## src/rtl/bcd_to_bin.sv

```systemverilog
// bcd_to_bin: sequential BCD-to-binary converter (reverse double dabble).
// Each SHIFT cycle shifts the {BCD, binary} scratch right by one bit and then
// subtracts 3 from every BCD nibble that ended up >= 8. After BIN_W shifts the
// binary field holds the value and the BCD field has drained to zero.
//
// Ports:
//   clk     - system clock, rising edge
//   rst     - asynchronous, active-high reset
//   start   - conversion request, only sampled while ready=1
//   bcd_in  - packed BCD input, digit 0 (ones) in [3:0]
//   bin_out - converted binary value, held until the next done
//   ready   - high in IDLE, start is accepted only then
//   done    - one-cycle pulse when bin_out/err update
//   err     - set with done when any input digit was > 9

// Per-nibble correction after the shift: a nibble that is >= 8 had a
// weight-10 carry shifted into it, subtracting 3 restores the decimal value.
// Modulo-16 and only applied at >= 8, so it can never underflow.
module bcd_nib_fix (
  input  logic [3:0] nib,
  output logic [3:0] fixed
);
  assign fixed = nib[3] ? (nib - 4'd3) : nib;
endmodule

module bcd_to_bin #(
  parameter int DIGITS = 4,
  parameter int BIN_W  = 14
) (
  input  logic                  clk,
  input  logic                  rst,
  input  logic                  start,
  input  logic [4*DIGITS-1:0]   bcd_in,
  output logic [BIN_W-1:0]      bin_out,
  output logic                  ready,
  output logic                  done,
  output logic                  err
);
  localparam int BCD_W = 4*DIGITS;
  localparam int SCR_W = BCD_W + BIN_W;
  localparam int CNT_W = $clog2(BIN_W+1);

  typedef enum logic [1:0] {IDLE, SHIFT, FINISH} state_t;

  state_t               state, state_nx;
  logic [SCR_W-1:0]     scratch, scratch_nx, shifted, corrected;
  logic [CNT_W-1:0]     cnt, cnt_nx;
  logic                 inv, inv_nx;
  logic [BIN_W-1:0]     bin_nx;
  logic                 err_nx, done_nx;
  logic [DIGITS-1:0]    bad_dig;

  // Shift then correct every nibble of the BCD field in parallel.
  assign shifted = scratch >> 1;
  assign corrected[BIN_W-1:0] = shifted[BIN_W-1:0];

  genvar k;
  generate
    for (k = 0; k < DIGITS; k++) begin : g_dig
      bcd_nib_fix u_fix (
        .nib   (shifted[BIN_W+4*k +: 4]),
        .fixed (corrected[BIN_W+4*k +: 4])
      );
      assign bad_dig[k] = (bcd_in[4*k +: 4] > 4'd9);
    end
  endgenerate

  assign ready = (state == IDLE);

  always_ff @(posedge clk or posedge rst) begin
    if (rst) begin
      state   <= IDLE;
      scratch <= '0;
      cnt     <= '0;
      inv     <= 1'b0;
      bin_out <= '0;
      err     <= 1'b0;
      done    <= 1'b0;
    end else begin
      state   <= state_nx;
      scratch <= scratch_nx;
      cnt     <= cnt_nx;
      inv     <= inv_nx;
      bin_out <= bin_nx;
      err     <= err_nx;
      done    <= done_nx;
    end
  end

  always_comb begin
    state_nx   = state;
    scratch_nx = scratch;
    cnt_nx     = cnt;
    inv_nx     = inv;
    bin_nx     = bin_out;
    err_nx     = err;
    done_nx    = 1'b0;
    case (state)
      IDLE: begin
        if (start) begin
          if (|bad_dig) begin
            // Illegal digit: skip the shifting, report it from FINISH.
            inv_nx   = 1'b1;
            state_nx = FINISH;
          end else begin
            inv_nx     = 1'b0;
            scratch_nx = {bcd_in, {BIN_W{1'b0}}};
            cnt_nx     = '0;
            state_nx   = SHIFT;
          end
        end
      end
      SHIFT: begin
        scratch_nx = corrected;
        cnt_nx     = cnt + 1'b1;
        if (cnt == CNT_W'(BIN_W-1)) state_nx = FINISH;
      end
      FINISH: begin
        // Outputs are registered here, so done/bin_out/err appear together
        // in the cycle the FSM is back in IDLE.
        done_nx  = 1'b1;
        bin_nx   = inv ? '0 : scratch[BIN_W-1:0];
        err_nx   = inv;
        state_nx = IDLE;
      end
      default: state_nx = IDLE;
    endcase
  end
endmodule

```

## config.mk

```make
export PLATFORM = asap7
export DESIGN_NAME = bcd_to_bin
export DESIGN_NICKNAME = d
export VERILOG_FILES = /design/src/rtl/bcd_to_bin.sv
export SDC_FILE = /design/constraint.sdc
export NUM_CORES = 1
export LEC_CHECK = 0
export BUFFER_PORTS_ARGS = -buffer_cell BUFx2_ASAP7_75t_R
export CORE_MARGIN = 3
export CORE_UTILIZATION = 50
export CORNER = WC
export CTS_CLUSTER_DIAMETER = 40
export DETAILED_ROUTE_END_ITERATION = 16
export GPL_ROUTABILITY_DRIVEN = 0
export PLACE_DENSITY = 0.71
export SYNTH_ARGS = -nofsm -noshare
export SYNTH_HDL_FRONTEND = slang
export SYNTH_HIERARCHICAL = 1
export SYNTH_MINIMUM_KEEP_SIZE = 0
export SYNTH_SLANG_ARGS = --single-unit
```

## constraint.sdc

```tcl
# times in ps, capacitances in fF
create_clock -name clk -period 1008 [get_ports clk]
set_input_delay 0 -clock clk [delete_from_list [all_inputs] [get_ports clk]]
set_output_delay 0 -clock clk [all_outputs]
set_load 2 [all_outputs]
```

==> flow_summary.toml, run 1 <==
[clocking]
clock_path_buffers = 2
cts.sinks = 53
cts_tree = "built"
cts_buffers = 5
clkTransAtPathRegs_ps = 76
cts_setup_buffers = 0
clockRootBuffer = "BUFx2"
cts_max_level = 2
clkLatencyLatePin_ps = 91

[final_layout]
fin_util = 0.5914
antenna_cells = 0
drive_gt1_frac = 0.2995
syn_to_final_growth_pct = 13.61
layout.nets = 392
finalNonFillerCells = 440
final_area_um2 = 48.08

[sta]
relSlewSlack = 0.2099
post-route-period-util = 0.7760
fin_skew_ps = 11.38
slew_violations = 0
hold_ws_ps = 6.179
fmax_mhz = 1279
worst_pin_slew_ps = 252.8
setup_tns_ps = 0
rsz0062_at_grt = "false"
min_period_ps = 782.2
finalSetupViolations = 0
fin_ws_ps = 225.8
hold_viol = 0

[floorplanning]
die_h_um = 15.20
rows = 33
die_area_um2 = 231.0
ios = 36
fp.coreArea_um2 = 81.31
die_w_um = 15.20
initial_core_util = 0.5205

[critical_path]
r2r_end = "scratch[17]"
arrival_ps = 847
crit_type = "reg -> reg"
cp.required_ps = 1073
crit_end = "scratch[17]"
start_kind = "register"
cp_max_fo = 23
r2r_cells = 5
endpoint_kind = "register"
reg2reg_from = "state[0]"
r2r_slack_ps = 226
crit_start = "state[0]"

[synth]
synthArstFlopShare = 1.000
ys_seq_area_frac = 0.4747
synth.avg_cell_area_um2 = 0.1496
yosysMostFrequentCell = "DFFASRHQNx1"
synth-seq-cells = 53
yosys-top-cells-count = "DFFASRHQNx1, OR3x1, INVx1, BUFx6f, OA211x2"
synth_area_leaders = "DFFASRHQNx1, OR3x1, BUFx6f"
synth_cell_types = 27
synth_top_flop_cell = "DFFASRHQNx1"
synth_top_area_cell = "DFFASRHQNx1"
syn_area_um2 = 42.33
synthCells = 283
ys.warnings.count = 36
synth_top_cell_area_share = 0.4747

[power]
p_total_uw = 203.5
p_leak_nw = 448.6
vdd_drop_max_uv = 1170
cellPowerDensity_nw_per_um2 = 4233

[drt]
dr.pass1.iters = 3
vias = 2633
drc = 0
wire_per_inst_um = 1.698
ant_nets = 0
avgViaCountPerCell = 5.984
dr.first_iter.drc_count = 59
wl_um = 747

[place]
placed_area_um2 = 45.59
dpl.hpwl_um = 564.7
dp_cells = 410
pre_cts_ws_ps = 244.4
io_buffers = 35

[global_routing]
grt_pass1_wl_um = 1248
grt_max_degree = 40
grt_pass1_vias = 2528
grt_overflow = 0
track_usage = 0.04065

[run_status]
outcome = "finished clean"

[worst_hold_path]
hp-start = "bcd_in[8]"
hp-class = "in -> reg"

[flow_run]
maxCapViolCount = 0
## flip-flops by register name, indices dropped and copies added (netlist names)
name and flops:
scratch 30, state 2, done 1, bin_out 14
inv 1, err 1, cnt 4
## power breakdown
part | internal, mW | leakage, nW | switching (mW)
combinational | 0.0473 | 323 | 0.0497
sequential | 0.0680 | 115 | 0.0156
clock | 0.00582 | 9.91 | 0.0167
## critical path: stages, from the launching register on
cell and delay (ps):
DFFASRHQNx1 189, INVx1 163, NAND2x2 119, NAND2x1 94, BUFx2 113, OA211x2 69
## kinds of logic after synthesis
group | share of synthesized area
xor gates and xnor gates | 0.05064
and+or+nand+nor | 0.1616
buffers and inverters | 0.1347
DFF | 0.4747
other | 0.002067
AOI/OAI and AO/OA | 0.1764
## cells in the final DEF (no fill, tap or decap), types with 7 or more instances in the layout
master	instances
OA211x2	17
DFFASRHQNx1	53
NAND2x1	9
TIEHIx1	53
OAI22x1	14
AND2x2	7
OAI21x1	15
AO21x1	11
INVx1	43
OR3x1	47
BUFx2	64
## worst min path at each step
stage                              to  cells after the start  slack, ps
after CTS                 scratch[22]                      4          1
after floorplan              state[1]                      2         32
after global routing      scratch[22]                      4        0.5
after global placement    scratch[20]                      2         31
after detailed placement  scratch[20]                      2         32
final                     scratch[22]                      4          6
## area by class of cell
type                    count  area [um^2]
clock buffers               5       0.3645
multi-input cells         153        16.45
inverters                  44        1.939
well taps                  66        1.925
flip-flops and latches     53        20.09
clock inverters             3       0.5249
tie cells                  57        2.493
fillers                   446        33.23
repair buffers             59        4.301
## what timing repair did
action / 4_1_cts / 5_1_grt
endpoints found under the setup margin: 0 / 0
resized for setup: 0 / 0
hold endpoints to repair: 32 / 0
hold buffers: 22 / 0
## per-layer routing
metal	track usage	vias to the layer above	wire, um
M7	0	-	0
M6	0	0	0
M5	0.01125	0	24
M4	0.01601	24	62
M3	0.08090	109	372
M2	0.08948	1452	287
M1	-	1048	-
Power figures use the tool's default switching activity.
==> run 2: changes to the inputs <==
--- a/config.mk
+++ b/config.mk
@@ -12,7 +12,7 @@
 export CTS_CLUSTER_DIAMETER = 40
 export DETAILED_ROUTE_END_ITERATION = 16
 export GPL_ROUTABILITY_DRIVEN = 0
-export PLACE_DENSITY = 0.71
+export PLACE_DENSITY = 0.74
 export SYNTH_ARGS = -nofsm -noshare
 export SYNTH_HDL_FRONTEND = slang
 export SYNTH_HIERARCHICAL = 1
==> constraint.sdc (replaced) <==
# times in ps, capacitances in fF
create_clock -name clk -period 676 [get_ports clk]
set_input_delay 0 -clock clk [delete_from_list [all_inputs] [get_ports clk]]
set_output_delay 0 -clock clk [all_outputs]
set_load 2 [all_outputs]
==> flow_summary.toml, run 2 (same netlist as run 1, synthesis figures left out) <==
[run_status]
outcome = "finished clean"

[power]
combPwrFrac = 0.482
p_total_uw = 307.3
swShare = 0.3944
p_leak_nw = 455.1
internal-power_uw = 185.7
p_switching_uw = 121.2
vdd_drop_max_uv = 2180
seqPwrFrac = 0.400
power_frac_clock = 0.117
cellPowerDensity_nw_per_um2 = 6367

[sta]
setup_tns_ps = 0
hold_ws_ps = 0.2977
relSlewSlack = 0.2603
finalSetupViolations = 0
post-route-period-util = 0.8077
worst_pin_slew_ps = 236.7
min_period_ps = 546.0
fmax_mhz = 1831
slew_violations = 0
rsz0062_at_grt = "false"
hold_viol = 0
fin_skew_ps = 9.935

[drt]
wl_m3_um = 355
dr.pass1.iters = 4
ant_nets = 0
drc = 0
vias = 2702
wire_per_inst_um = 1.658
wl_m4_um = 64
wl_m2_um = 270
dr.first_iter.drc_count = 67
wl_um = 731
avgViaCountPerCell = 6.127

[clocking]
cts_max_level = 2
ctsHoldBuffers = 20
clockRootBuffer = "BUFx2"
cts_buffers = 5
cts_tree = "built"
clkTransAtPathRegs_ps = 76
clkLatencyLatePin_ps = 89
cts.sinks = 53
post_cts_resized = 0
cts_setup_buffers = 0
clock_path_buffers = 2

[final_layout]
drive_gt1_frac = 0.3013
antenna_cells = 0
layout.nets = 393
reg_top3 = "scratch x30, bin_out x14, cnt x4"
layout_common_cells = "BUFx2, DFFASRHQNx1, TIEHIx1"
top_register = "scratch"
largest_reg_flops = 30
syn_to_final_growth_pct = 14.05
final_common_cell = "BUFx2"
fillers = 438
final_area_um2 = 48.27

[floorplanning]
die_w_um = 15.20
die_area_um2 = 231.0
fp.coreArea_um2 = 81.31
ios = 36
die_h_um = 15.20
initial_core_util = 0.5205
rows = 33

[critical_path]
endpoint_kind = "register"
cp.required_ps = 741
cp_max_fo = 23
arrival_ps = 611
crit_type = "reg -> reg"
start_kind = "register"

[flow_run]
maxCapViolCount = 0

[place]
io_buffers = 35
dpl.hpwl_um = 554
placed_area_um2 = 45.85

[global_routing]
grt_pass1_wl_um = 1193
track_usage = 0.03927
grt_overflow = 0
grt_pass1_vias = 2415
grt_max_degree = 33

[worst_hold_path]
hp-class = "in -> async"
-- run 2: cell types whose count changed in the layout (fill, tap and decap cells not counted), sizes merged --
cell and delta:
INV -1, BUF +2
-- run 2: through the flow --
stage                     setup slack, ps  std cells    util
after global routing                107.7        441  0.5937
after global placement              152.8        413  0.5639
after CTS                           132.7        441  0.5937
final                               130.0        441  0.5937
after floorplan                     278.4        338       -
after detailed placement            147.2        413  0.5639
-- run 2: layout make-up --
cell class | instances | area, um^2 | share of cell area
Clock buffer | 6 | 0.5686 | 0.01178
Clock inverter | 2 | 0.3937 | 0.008155
Inverter | 44 | 1.939 | 0.04017
Multi-Input combinational cell | 153 | 16.45 | 0.3407
Sequential cell | 53 | 20.09 | 0.4162
Tap cell | 66 | 1.925 | 0.03987
Tie cell | 57 | 2.493 | 0.05165
Timing Repair Buffer | 60 | 4.418 | 0.09151
-- run 2: power by group through the flow --
| stage | registers [mW] | logic (mW) | clock network [mW] |
|---|---|---|---|
| detailed placement | 0.125 | 0.147 | 0 |
| CTS | 0.123 | 0.149 | 0.0366 |
| floorplan | 0.120 | 0.176 | 0 |
| finish | 0.123 | 0.148 | 0.0361 |
| global placement | 0.125 | 0.145 | 0 |
| global route | 0.125 | 0.157 | 0.0390 |
-- run 2: per-layer routing --
| metal | global-route usage | share of wire | vias to the layer above |
|---|---|---|---|
| M6 | 0 | 0 | 0 |
| M4 | 0.01465 | 0.088 | 26 |
| M1 | - | - | 1050 |
| M7 | 0 | 0 | - |
| M2 | 0.08680 | 0.37 | 1493 |
| M5 | 0.01627 | 0.055 | 0 |
| M3 | 0.07442 | 0.49 | 133 |
-- run 2: final timing paths --
| check | from | endpoint | slack, ps | depth (start not counted) |
|---|---|---|---|---|
| min in group clk | bcd_in[0] | scratch[14] | 7 | 4 |
| max in group asynchronous | rst | scratch[10] | 493 | 5 |
| worst max-delay path | state[1] | scratch[21] | 130 | 5 |
| worst min register to register | bin_out[7] | bin_out[7] | 78 | 1 |
| worst min-delay path | rst | scratch[20] | 0.3 | 4 |
| worst max register to register | state[1] | scratch[21] | 130 | 5 |
-- run 2: critical path, cell delays in order (launching register included) --
cell and delay (ps):
DFFASRHQNx1 154, NAND2x1 25, OR5x2 125, NAND2x1 78, BUFx5 82, OA211x2 53
==> run 3: changes to the inputs <==
--- a/config.mk
+++ b/config.mk
@@ -12,7 +12,7 @@
 export CTS_CLUSTER_DIAMETER = 40
 export DETAILED_ROUTE_END_ITERATION = 16
 export GPL_ROUTABILITY_DRIVEN = 0
-export PLACE_DENSITY = 0.74
+export PLACE_DENSITY = 0.71
 export SYNTH_ARGS = -nofsm -noshare
 export SYNTH_HDL_FRONTEND = slang
 export SYNTH_HIERARCHICAL = 1
==> constraint.sdc (replaced) <==
# times in ps, capacitances in fF
create_clock -name clk -period 530 [get_ports clk]
set_input_delay 0 -clock clk [delete_from_list [all_inputs] [get_ports clk]]
set_output_delay 0 -clock clk [all_outputs]
set_load 2 [all_outputs]
==> flow_summary.toml, run 3 (same netlist as run 1, synthesis figures left out) <==
[run_status]
outcome = "finished clean"

[power]
power_frac_clock = 0.110
vdd_drop_max_uv = 2196
p_switching_uw = 156.7
seqPwrFrac = 0.390
swShare = 0.3999
combPwrFrac = 0.500
cellPowerDensity_nw_per_um2 = 8034
p_total_uw = 391.8
internal-power_uw = 234.7
p_leak_nw = 460.9

[place]
dpl.hpwl_um = 562.2
io_buffers = 35

[drt]
drc = 0
avgViaCountPerCell = 6.069
dr.pass1.iters = 4
vias = 2725
wl_um = 753
wire_per_inst_um = 1.677
ant_nets = 0
dr.first_iter.drc_count = 84

[global_routing]
grt_overflow = 0
grt_pass1_wl_um = 1224
track_usage = 0.04035
grt_max_degree = 40
grt_pass1_vias = 2503

[clocking]
clock_path_buffers = 2
clockRootBuffer = "BUFx2"
post_cts_resized = 0
clkLatencyLatePin_ps = 92
cts_buffers = 5
cts_setup_buffers = 0
ctsHoldBuffers = 20
cts.sinks = 53
clkTransAtPathRegs_ps = 83
cts_tree = "built"
cts_max_level = 2

[sta]
slew_violations = 0
hold_viol = 0
relSlewSlack = 0.1994
worst_pin_slew_ps = 256.2
fin_skew_ps = 13.80
fmax_mhz = 2301
setup_tns_ps = 0
finalSetupViolations = 0
min_period_ps = 434.6
rsz0062_at_grt = "false"
post-route-period-util = 0.8200

[critical_path]
endpoint_kind = "register"
r2r_slack_ps = 95
cp_max_fo = 17
crit_start = "state[0]"
reg2reg_from = "state[0]"
crit_type = "reg -> reg"
arrival_ps = 516
cp.required_ps = 612
start_kind = "register"

[final_layout]
seq_area_um2 = 20.09
reg_top3 = "scratch x30, bin_out x14, cnt x4"
antenna_cells = 0
largest_reg_flops = 30
fillers = 481
layout_common_cells = "BUFx2, DFFASRHQNx1, TIEHIx1"
top_register = "scratch"
multi_input_area_um2 = 16.45
syn_to_final_growth_pct = 15.22
layout.nets = 401
final_common_cell = "BUFx2"
drive_gt1_frac = 0.3159

[floorplanning]
die_h_um = 15.20
initial_core_util = 0.5205
ios = 36
rows = 33
die_w_um = 15.20
fp.coreArea_um2 = 81.31
die_area_um2 = 231.0

[flow_run]
maxCapViolCount = 0

[worst_hold_path]
hp-class = "in -> reg"
hp-start = "bcd_in[12]"
[run 3: changes by cell type in the layout (fill, tap and decap cells not counted)]
| cell | change |
|---|---|
| CKINVDCx5p33 | -1 |
| BUFx2 | +7 |
| BUFx3 | +2 |
| CKINVDCx6p67 | +1 |
| INVx3 | -1 |
| INVx4 | +2 |
| BUFx5 | -1 |
| BUFx10 | -1 |
[run 3: worst max-delay path: stages (launching register included)]
cell and delay, ps:
DFFASRHQNx1 113, INVx1 75, NAND2x2 28, NAND2x1 91, BUFx3 89, OAI22x1 29
[run 3: final timing paths]
| path | to | cells past startpoint |
|---|---|---|
| setup reg to reg | scratch[2] | 5 |
| hold / removal | scratch[26] | 4 |
| setup / recovery | scratch[2] | 5 |
| hold reg to reg | scratch[13] | 1 |
| max in group asynchronous | scratch[17] | 5 |
| min in group asynchronous | bin_out[4] | 4 |
[run 3: power groups by stage]
stage	combinational [mW]	sequential, mW	clock, mW
after floorplan	0.225	0.153	0
after global placement	0.192	0.155	0
after detailed placement	0.194	0.156	0
after CTS	0.197	0.153	0.0442
after global routing	0.207	0.155	0.0469
final	0.196	0.153	0.0431
[run 3: cell type report]
type                            count  share of cell area
Tie cell                           57             0.05112
Sequential cell                    53              0.4120
Tap cell                           66             0.03946
Timing Repair Buffer               68              0.1022
Inverter                           44             0.03976
Clock inverter                      3             0.01076
Clock buffer                        5            0.007474
Multi-Input combinational cell    153              0.3372
[run 3: metal layers]
metal	global-route usage	up-vias	routed length, um
M3	0.08272	145	378
M5	0.01211	0	27
M7	0	-	0
M2	0.08333	1493	276
M4	0.01788	23	70
M6	0	0	0
M1	-	1064	-
[run 3: metrics by stage]
stage	instances	hold WS [ps]	utilization	cell area, um^2	worst slack (ps)
floorplan	338	31.52	-	44.73	132.4
global placement	418	67.03	0.5682	46.20	114.4
detailed placement	418	67.77	0.5682	46.20	110.7
CTS	446	0.2178	0.5971	48.55	93.82
global route	449	1.809	0.5998	48.77	73.15
finish	449	2.171	0.5998	48.77	95.41
